File: src/rtl/snn_pkg.sv
// Shared types and constants for the spike event encoder.
// Optional feature macro: SPIKE_EVENT_ENCODER_EMPTY_MARKER_EN (see spike_event_encoder.sv).
package snn_pkg;

  // Default neuron count and timestamp width
  localparam int NN   = 16;
  localparam int TS_W = 8;

  // Index width needed to address n neurons (at least one bit)
  function automatic int idx_width(input int n);
    return (n < 2) ? 1 : $clog2(n);
  endfunction

  localparam int IW_DEF = idx_width(NN);

  // One address event as it appears on the stream
  typedef struct packed {
    logic [TS_W-1:0]   ts;
    logic [IW_DEF-1:0] idx;
  } spike_event_t;

  typedef enum logic {
    IDLE  = 1'b0,
    DRAIN = 1'b1
  } enc_state_t;

endpackage

File: src/rtl/spike_prio_enc.sv
// Combinational lowest-set-bit encoder over the active spike vector.
// idx is the lowest set bit, any flags a non-empty vector, onehot_last flags
// that exactly one bit remains.
module spike_prio_enc
  import snn_pkg::*;
#(
  parameter int N  = 16,
  parameter int IW = idx_width(N)
) (
  input  logic [N-1:0]  vec,
  output logic [IW-1:0] idx,
  output logic          any,
  output logic          onehot_last
);

  // Scan from the top down so the lowest set bit wins
  always_comb begin
    idx = '0;
    for (int i = N - 1; i >= 0; i--) begin
      if (vec[i]) idx = IW'(i);
    end
  end

  assign any         = |vec;
  // Clearing the lowest set bit leaves zero only for a single-bit vector
  assign onehot_last = any && ((vec & (vec - N'(1))) == '0);

endmodule

File: src/rtl/spike_event_encoder.sv
// Converts per-step spike vectors into an AXI-stream of address events
// {timestamp, neuron index}, lowest index first, with one pending slot so a
// slow consumer does not stall the neuron array.
// Optional feature macro: SPIKE_EVENT_ENCODER_EMPTY_MARKER_EN -- when defined,
// a zero-spike step emits a single marker beat (idx 0, m_tuser=1, m_tlast=1).
module spike_event_encoder
  import snn_pkg::*;
#(
  parameter int N   = 16,
  parameter int TSW = 8,
  parameter int DCW = 8
) (
  input  logic                      aclk,
  input  logic                      aresetn,
  input  logic [N-1:0]              spike_in,
  input  logic                      time_step,
  output logic [TSW+$clog2(N)-1:0]  m_tdata,
  output logic                      m_tvalid,
  input  logic                      m_tready,
  output logic                      m_tlast,
  output logic                      m_tuser,
  output logic                      overflow,
  output logic [DCW-1:0]            drop_count,
  output logic                      busy
);

  localparam int IW = $clog2(N);

  enc_state_t     state_reg, state_next;
  logic [N-1:0]   act_vec_reg, act_vec_next;
  logic [TSW-1:0] act_ts_reg, act_ts_next;
  logic           act_mark_reg, act_mark_next;
  logic           pend_valid_reg, pend_valid_next;
  logic [N-1:0]   pend_vec_reg, pend_vec_next;
  logic [TSW-1:0] pend_ts_reg, pend_ts_next;
  logic           pend_mark_reg, pend_mark_next;
  logic [TSW-1:0] ts_reg;
  logic           overflow_reg;
  logic [DCW-1:0] drop_cnt_reg;
  logic           drop;

  logic [IW-1:0]  enc_idx;
  logic           enc_any;
  logic           enc_last;

  logic           cap;
  logic [N-1:0]   cap_vec;
  logic           cap_mark;
  logic           hs;
  logic           fin;

`ifdef SPIKE_EVENT_ENCODER_EMPTY_MARKER_EN
  // Every step is captured; an empty step is carried as bit 0 plus a marker
  // flag so the normal drain path emits exactly one beat with index 0.
  assign cap      = time_step;
  assign cap_vec  = (|spike_in) ? spike_in : N'(1);
  assign cap_mark = ~(|spike_in);
`else
  // Empty steps are skipped entirely; the marker flag is never set.
  assign cap      = time_step & (|spike_in);
  assign cap_vec  = spike_in;
  assign cap_mark = 1'b0;
`endif

  spike_prio_enc #(
    .N  (N),
    .IW (IW)
  ) u_prio_enc (
    .vec         (act_vec_reg),
    .idx         (enc_idx),
    .any         (enc_any),
    .onehot_last (enc_last)
  );

  assign m_tvalid   = (state_reg == DRAIN) & enc_any;
  assign m_tdata    = {act_ts_reg, enc_idx};
  assign m_tlast    = m_tvalid & enc_last;
  assign m_tuser    = m_tvalid & act_mark_reg;
  assign overflow   = overflow_reg;
  assign drop_count = drop_cnt_reg;
  assign busy       = m_tvalid | pend_valid_reg;

  assign hs  = m_tvalid & m_tready;
  assign fin = hs & enc_last;

  // Next-state: slot loading, bit clearing on handshake, pending promotion and drops
  always_comb begin
    state_next      = state_reg;
    act_vec_next    = act_vec_reg;
    act_ts_next     = act_ts_reg;
    act_mark_next   = act_mark_reg;
    pend_valid_next = pend_valid_reg;
    pend_vec_next   = pend_vec_reg;
    pend_ts_next    = pend_ts_reg;
    pend_mark_next  = pend_mark_reg;
    drop            = 1'b0;
    case (state_reg)
      IDLE: begin
        if (cap) begin
          act_vec_next  = cap_vec;
          act_ts_next   = ts_reg;
          act_mark_next = cap_mark;
          state_next    = DRAIN;
        end
      end
      DRAIN: begin
        if (hs) act_vec_next = act_vec_reg & (act_vec_reg - N'(1));
        if (fin) begin
          if (pend_valid_reg) begin
            // Promote pending; a coincident new step takes its place
            act_vec_next  = pend_vec_reg;
            act_ts_next   = pend_ts_reg;
            act_mark_next = pend_mark_reg;
            if (cap) begin
              pend_vec_next  = cap_vec;
              pend_ts_next   = ts_reg;
              pend_mark_next = cap_mark;
            end else begin
              pend_valid_next = 1'b0;
            end
          end else if (cap) begin
            // Load straight into active so there is no idle bubble
            act_vec_next  = cap_vec;
            act_ts_next   = ts_reg;
            act_mark_next = cap_mark;
          end else begin
            state_next = IDLE;
          end
        end else if (cap) begin
          if (!pend_valid_reg) begin
            pend_valid_next = 1'b1;
            pend_vec_next   = cap_vec;
            pend_ts_next    = ts_reg;
            pend_mark_next  = cap_mark;
          end else begin
            drop = 1'b1;
          end
        end
      end
      default: state_next = IDLE;
    endcase
  end

  // State, slot, timestamp and drop-statistics registers
  always_ff @(posedge aclk or negedge aresetn) begin
    if (!aresetn) begin
      state_reg      <= IDLE;
      act_vec_reg    <= '0;
      act_ts_reg     <= '0;
      act_mark_reg   <= 1'b0;
      pend_valid_reg <= 1'b0;
      pend_vec_reg   <= '0;
      pend_ts_reg    <= '0;
      pend_mark_reg  <= 1'b0;
      ts_reg         <= '0;
      overflow_reg   <= 1'b0;
      drop_cnt_reg   <= '0;
    end else begin
      state_reg      <= state_next;
      act_vec_reg    <= act_vec_next;
      act_ts_reg     <= act_ts_next;
      act_mark_reg   <= act_mark_next;
      pend_valid_reg <= pend_valid_next;
      pend_vec_reg   <= pend_vec_next;
      pend_ts_reg    <= pend_ts_next;
      pend_mark_reg  <= pend_mark_next;
      // Timestamp advances on every step, captured, skipped or dropped
      if (time_step) ts_reg <= ts_reg + TSW'(1);
      if (drop) begin
        overflow_reg <= 1'b1;
        if (drop_cnt_reg != '1) drop_cnt_reg <= drop_cnt_reg + DCW'(1);
      end
    end
  end

endmodule

File: config.mk
export PLATFORM = ihp-sg13g2
export DESIGN_NAME = spike_event_encoder
export DESIGN_NICKNAME = d
export VERILOG_FILES = /design/src/rtl/snn_pkg.sv /design/src/rtl/spike_prio_enc.sv /design/src/rtl/spike_event_encoder.sv
export SDC_FILE = /design/constraint.sdc
export NUM_CORES = 1
export LEC_CHECK = 0
export ABC_AREA = 1
export ABC_CLOCK_PERIOD_IN_PS = 2300
export BUFFER_PORTS_ARGS = -buffer_cell sg13g2_buf_4
export CORE_MARGIN = 24
export CORE_UTILIZATION = 64
export DETAILED_ROUTE_END_ITERATION = 8
export PLACE_DENSITY = 0.88
export SYNTH_ARGS = -nofsm -noshare
export SYNTH_HDL_FRONTEND = slang
export SYNTH_SLANG_ARGS = --single-unit
File: constraint.sdc
create_clock -name aclk -period 2.3 [get_ports aclk]
set_input_delay 0.23 -clock aclk [delete_from_list [all_inputs] [get_ports aclk]]
set_output_delay 0.23 -clock aclk [all_outputs]
set_load 0.02 [all_outputs]
==> out/qor.yml, run 1 <==
setup_path:
  crit_path_end_kind: "flop"
  reg2reg_to: "pend_vec_reg[13]$_DFFE_PN0P_"
  crit_required_ps: 2510
  rrSetupSlack_ps: 150
  rr_startpoint: "act_vec_reg[0]$_DFFE_PN0P_"
  worstSetupPathType: "flop to flop"
  reg2reg_depth: 15
  critical_path_arrival_ps: 2360
  path_max_fanout: 8
  startpoint_type: "flop"
yosys:
  syn_avg_cell_area_um2: 13.5
  muxShareOfSynthArea: 0
  synth-compound-area-share: 0.122
  ys_ff_latch: 68
  synth_warnings: 1
  syn-num-nets: 555
  synthXorXnorAreaFrac: 0.0181
  synthSimpleGateAreaFrac: 0.326
  synth_flop_cell: "dfrbpq_1"
  synth_comb_area_leader: "simple AND/OR/NAND/NOR gates"
  ys_seq_area_frac: 0.461
  synthCells: 535
  synth_cell_types: 26
  synth_area_um2: 7220
cts:
  clock_latency_ps: 330
  clkTransAtPathRegs_ps: 30
  clock-sinks: 68
  post_cts_resized: 0
  root_buffer: "buf_4"
  holdBufCountCts: 0
  cts_buffers: 17
  cts_tree: "built"
  htreeDepth: 4
  clockBufferDepth: 2
  cts_setup_buffers: 0
global_route:
  antenna_found_initial: 0
  grt-ovfl-total: 0
  grt_max_degree: 17
  grt_pass1_wl_mm: 23.4
  grt_pass1_vias: 3732
  gr-usage-all-layers: 0.0845
timing:
  finalHoldViolCount: 0
  setup_tns_ps: 0
  worst_pin_slew_ps: 380
  rsz0062_at_grt: "no"
  period_share: 0.934
  hold_slack_ps: 76.7
  setup_viol: 0
  maxSlewHeadroom: 0.849
  drv_fanout: 1
  worst_slack_ps: 152
  finalCriticalPeriod_ps: 2150
  max_freq_mhz: 466
  slew_viol_final: 0
  finClkSkew_ps: 7.47
worst_hold_path:
  hp-class: "input pin to flop"
  min_from: "time_step"
  min_to: "ts_reg[0]$_DFFE_PN0P_"
  hold-path-cell-count: 2
final_layout:
  syn2layout_area_growth_pct: 15.9
  drive_gt1_frac: 0.151
  antenna_cells: 0
  layout_commonest_cell: "nand2_1"
  final_cell_mix: "128 x nand2_1, 68 x dfrbpq_1, 66 x inv_1"
  nNetsFinal: 632
detailed_routing:
  wire_per_inst_um: 23.3
  first_iter_violations: 297
  via_per_inst: 6.30
  wl_mm: 14.5
  dr.pass1.iters: 4
  antenna_left: 0
  remaining_drc_errors: 0
  num_vias: 3920
die:
  nWellTaps: 0
  rows: 27
  pin_count: 45
  core_area_um2: 10800
  die_h_um: 154
  start_util: 0.667
  die-area_um2: 23800
  die_w_um: 154
power:
  peakVddDrop_mv: 12.1
  power.density_nw_per_um2: 664
  power.leakage_nw: 211
  total_power_mw: 5.56
placed_design:
  place_worst_setup_slack_ps: 275
  port-buffer-count: 44
  dpl.hpwl_mm: 11.5
  gp_congestion: 0.497
job:
  cap_violations: 0
run_status:
  violations: "fanout limit"
  status: "finished, violations left"
-- metrics by stage --
stage	utilization	instance area [um^2]	cells
2_1_floorplan	-	7220	535
3_3_place_gp	0.731	7910	593
3_5_place_dp	0.731	7910	593
4_1_cts	0.773	8370	622
5_1_grt	0.773	8370	622
6_report	0.773	8370	622
-- worst max path at each step --
stage / from / to / slack, ps / cells past startpoint
3_3_place_gp: act_vec_reg[0]$_DFFE_PN0P_ / pend_ts_reg[7]$_DFFE_PN0P_ / 390 / 17
5_1_grt: act_vec_reg[0]$_DFFE_PN0P_ / pend_vec_reg[14]$_DFFE_PN0P_ / 30 / 17
6_report: act_vec_reg[0]$_DFFE_PN0P_ / pend_vec_reg[13]$_DFFE_PN0P_ / 150 / 15
4_1_cts: act_vec_reg[0]$_DFFE_PN0P_ / pend_vec_reg[13]$_DFFE_PN0P_ / 230 / 15
3_5_place_dp: act_vec_reg[0]$_DFFE_PN0P_ / pend_ts_reg[7]$_DFFE_PN0P_ / 280 / 15
2_1_floorplan: act_vec_reg[0]$_DFFE_PN0P_ / pend_ts_reg[3]$_DFFE_PN0P_ / 680 / 17
-- worst max-delay path: stages (launching register included) --
cell and delay, ps:
dfrbpq_1 230, nor2_2 130, nand2_2 140, nor2_2 100
buf_1 170, nand2_1 80, nand2_1 80, nand3_1 120
nor2_1 80, nand3_1 140, nand2_2 100, nand2_1 180
nand2_2 90, buf_1 220, nand2_1 110, nand2_1 50
-- report_power, final --
group	internal, mW	switching, mW
sequential	2.28	0.261
combinational	0.866	1.27
clock	0.539	0.336
total	3.68	1.87
-- logic make-up (layout without fill, tap and decap cells) --
family,Yosys count,in the layout
simple gates,288,288
compound gates,92,92
buf+inv,78,165
flops,68,68
xor+xnor,9,9
-- final cells by class --
cell class | count | area, um^2
fill | 474 | 2460
inverter | 55 | 301
clock inverter | 12 | 65.3
timing repair buffer | 81 | 909
sequential | 68 | 3330
clock buffer | 17 | 392
multi-input combinational | 389 | 3370
-- synth_stat cells, types with 3 or more instances --
library cell	count	area, um^2
xnor2_1	8	116
nand3_1	40	363
nand2b_1	4	36.3
nor2_2	4	43.5
and2_1	3	27.2
nor3_1	15	136
buf_2	6	54.4
buf_1	14	102
o21ai_1	40	363
inv_1	54	294
a21o_1	4	50.8
nand3b_1	3	38.1
nand2_2	26	283
nor2_1	53	385
nand4_1	3	32.7
nand2_1	128	929
a21oi_1	31	281
a22oi_1	16	174
dfrbpq_1	68	3330
nor2b_1	8	72.6
-- layer usage --
| metal | GRT usage | vias up | wire (um) |
|---|---|---|---|
| Metal1 | - | 1948 | - |
| Metal2 | 0.235 | 1777 | 7870 |
| Metal3 | 0.116 | 193 | 5660 |
| Metal4 | 0.000764 | 2 | 972 |
| Metal5 | 0 | - | 3 |
Note: power is estimated with default switching activity, not from simulation.
==> inputs of run 2 (changes only) <==
--- a/config.mk
+++ b/config.mk
@@ -9,9 +9,8 @@
 export ABC_CLOCK_PERIOD_IN_PS = 2300
 export BUFFER_PORTS_ARGS = -buffer_cell sg13g2_buf_4
 export CORE_MARGIN = 24
-export CORE_UTILIZATION = 64
+export CORE_UTILIZATION = 30
 export DETAILED_ROUTE_END_ITERATION = 8
-export PLACE_DENSITY = 0.88
 export SYNTH_ARGS = -nofsm -noshare
 export SYNTH_HDL_FRONTEND = slang
 export SYNTH_SLANG_ARGS = --single-unit
==> out/qor.yml, run 2 (synthesized netlist as in run 1, its figures left out) <==
cts:
  clock_latency_ps: 290
  root_buffer: "buf_8"
  cts_setup_buffers: 0
  cts_tree: "built"
  cts_buffers: 17
  htreeDepth: 4
  clockBufferDepth: 2
  post_cts_resized: 0
  holdBufCountCts: 0
  clock-sinks: 68
  clkTransAtPathRegs_ps: 30
final_layout:
  final_core_util: 0.375
  layout_commonest_cell: "nand2_1"
  nNetsFinal: 638
  drive_gt1_frac: 0.153
  area.sequential_um2: 3330
  multi_input_area_um2: 3370
  final_cell_mix: "128 x nand2_1, 68 x dfrbpq_1, 66 x inv_1"
  syn2layout_area_growth_pct: 21.7
  design_area_um2: 8780
  fin_cells: 628
  fillers: 1518
  antenna_cells: 0
setup_path:
  rr_startpoint: "act_vec_reg[0]$_DFFE_PN0P_"
  startpoint_type: "flop"
  worstSetupPathType: "flop to flop"
  crit_required_ps: 2470
  cp-startpoint: "act_vec_reg[0]$_DFFE_PN0P_"
  crit_path_end_kind: "flop"
  reg2reg_depth: 17
  critical_path_arrival_ps: 2260
  path_max_fanout: 8
detailed_routing:
  first_iter_violations: 185
  via_per_inst: 5.88
  dr.pass1.iters: 4
  remaining_drc_errors: 0
  num_vias: 3694
  wire_per_inst_um: 23.9
  wl_mm: 15.0
  antenna_left: 0
placed_design:
  dpl.hpwl_mm: 12.1
  numPlacedInstances: 597
  placed_area_um2: 7950
  port-buffer-count: 44
  gp_congestion: 0.495
job:
  cap_violations: 0
global_route:
  antenna_found_initial: 0
  grt-ovfl-total: 0
  grt_pass1_wl_mm: 24.2
  grt_pass1_vias: 3830
  grt_max_degree: 17
  gr-usage-all-layers: 0.0503
worst_hold_path:
  hold-path-cell-count: 2
  hp-class: "input pin to flop"
  min_from: "time_step"
timing:
  period_share: 0.909
  maxSlewHeadroom: 0.873
  finClkSkew_ps: 2.42
  finalHoldViolCount: 0
  finalCriticalPeriod_ps: 2090
  setup_viol: 0
  worst_pin_slew_ps: 319
  drv_fanout: 1
  hold_slack_ps: 106
  slew_viol_final: 0
  setup_tns_ps: 0
  max_freq_mhz: 479
die:
  pin_count: 45
  die-area_um2: 41300
  start_util: 0.308
  die_w_um: 203
  die_h_um: 203
  nWellTaps: 0
  rows: 40
  core_area_um2: 23400
power:
  power.leakage_nw: 966
  power.density_nw_per_um2: 702
  peakVddDrop_mv: 6.07
run_status:
  status: "finished, violations left"
  violations: "fanout limit"
run 2: changes by cell type in the layout (fill, tap and decap cells not counted), sizes merged:
cell	change
buf	+6
run 2: cell type report:
type	count	share of cell area
Inverter	55	0.0343
Sequential cell	68	0.379
Clock inverter	12	0.00744
Timing Repair Buffer	87	0.110
Multi-Input combinational cell	389	0.384
Clock buffer	17	0.0853
run 2: worst max-delay path, cell delays in order (launching register included):
cell and delay, ps:
dfrbpq_1 220, nor2_2 120, nand2_2 130, nor2_2 100
buf_1 170, inv_2 60, nand2_1 50, nand2_1 50
nor2_1 80, nand2_1 60, nor2_1 60, nand3_1 200
nand2_2 100, nand2_1 90, buf_1 160, buf_1 160
nand3_1 70, nand2_1 60
run 2: per-stage QoR:
step	setup WS (ps)	total power [mW]
floorplan	680	3.90
global placement	294	4.65
detailed placement	197	4.69
CTS	185	6.21
global route	-2.58	6.55
finish	210	6.16
run 2: per-layer routing:
layer	GRT usage	wire length, um	vias up
Metal1	-	-	1961
Metal2	0.119	7560	1667
Metal3	0.0844	7020	66
Metal4	0.000955	455	0
Metal5	0	0	-
run 2: power breakdown:
part	internal, mW	switching, mW
logic	0.881	1.27
clock network	1.05	0.426
registers	2.28	0.253
total	4.22	1.95
run 2: final timing paths:
check	slack [ps]	end
setup reg to reg	210	pend_vec_reg[14]$_DFFE_PN0P_
max in group asynchronous	1600	pend_vec_reg[6]$_DFFE_PN0P_
min in group asynchronous	140	pend_ts_reg[5]$_DFFE_PN0P_
hold / removal	110	ts_reg[0]$_DFFE_PN0P_
setup / recovery	210	pend_vec_reg[14]$_DFFE_PN0P_
hold reg to reg	280	act_mark_reg$_DFFE_PN0P_
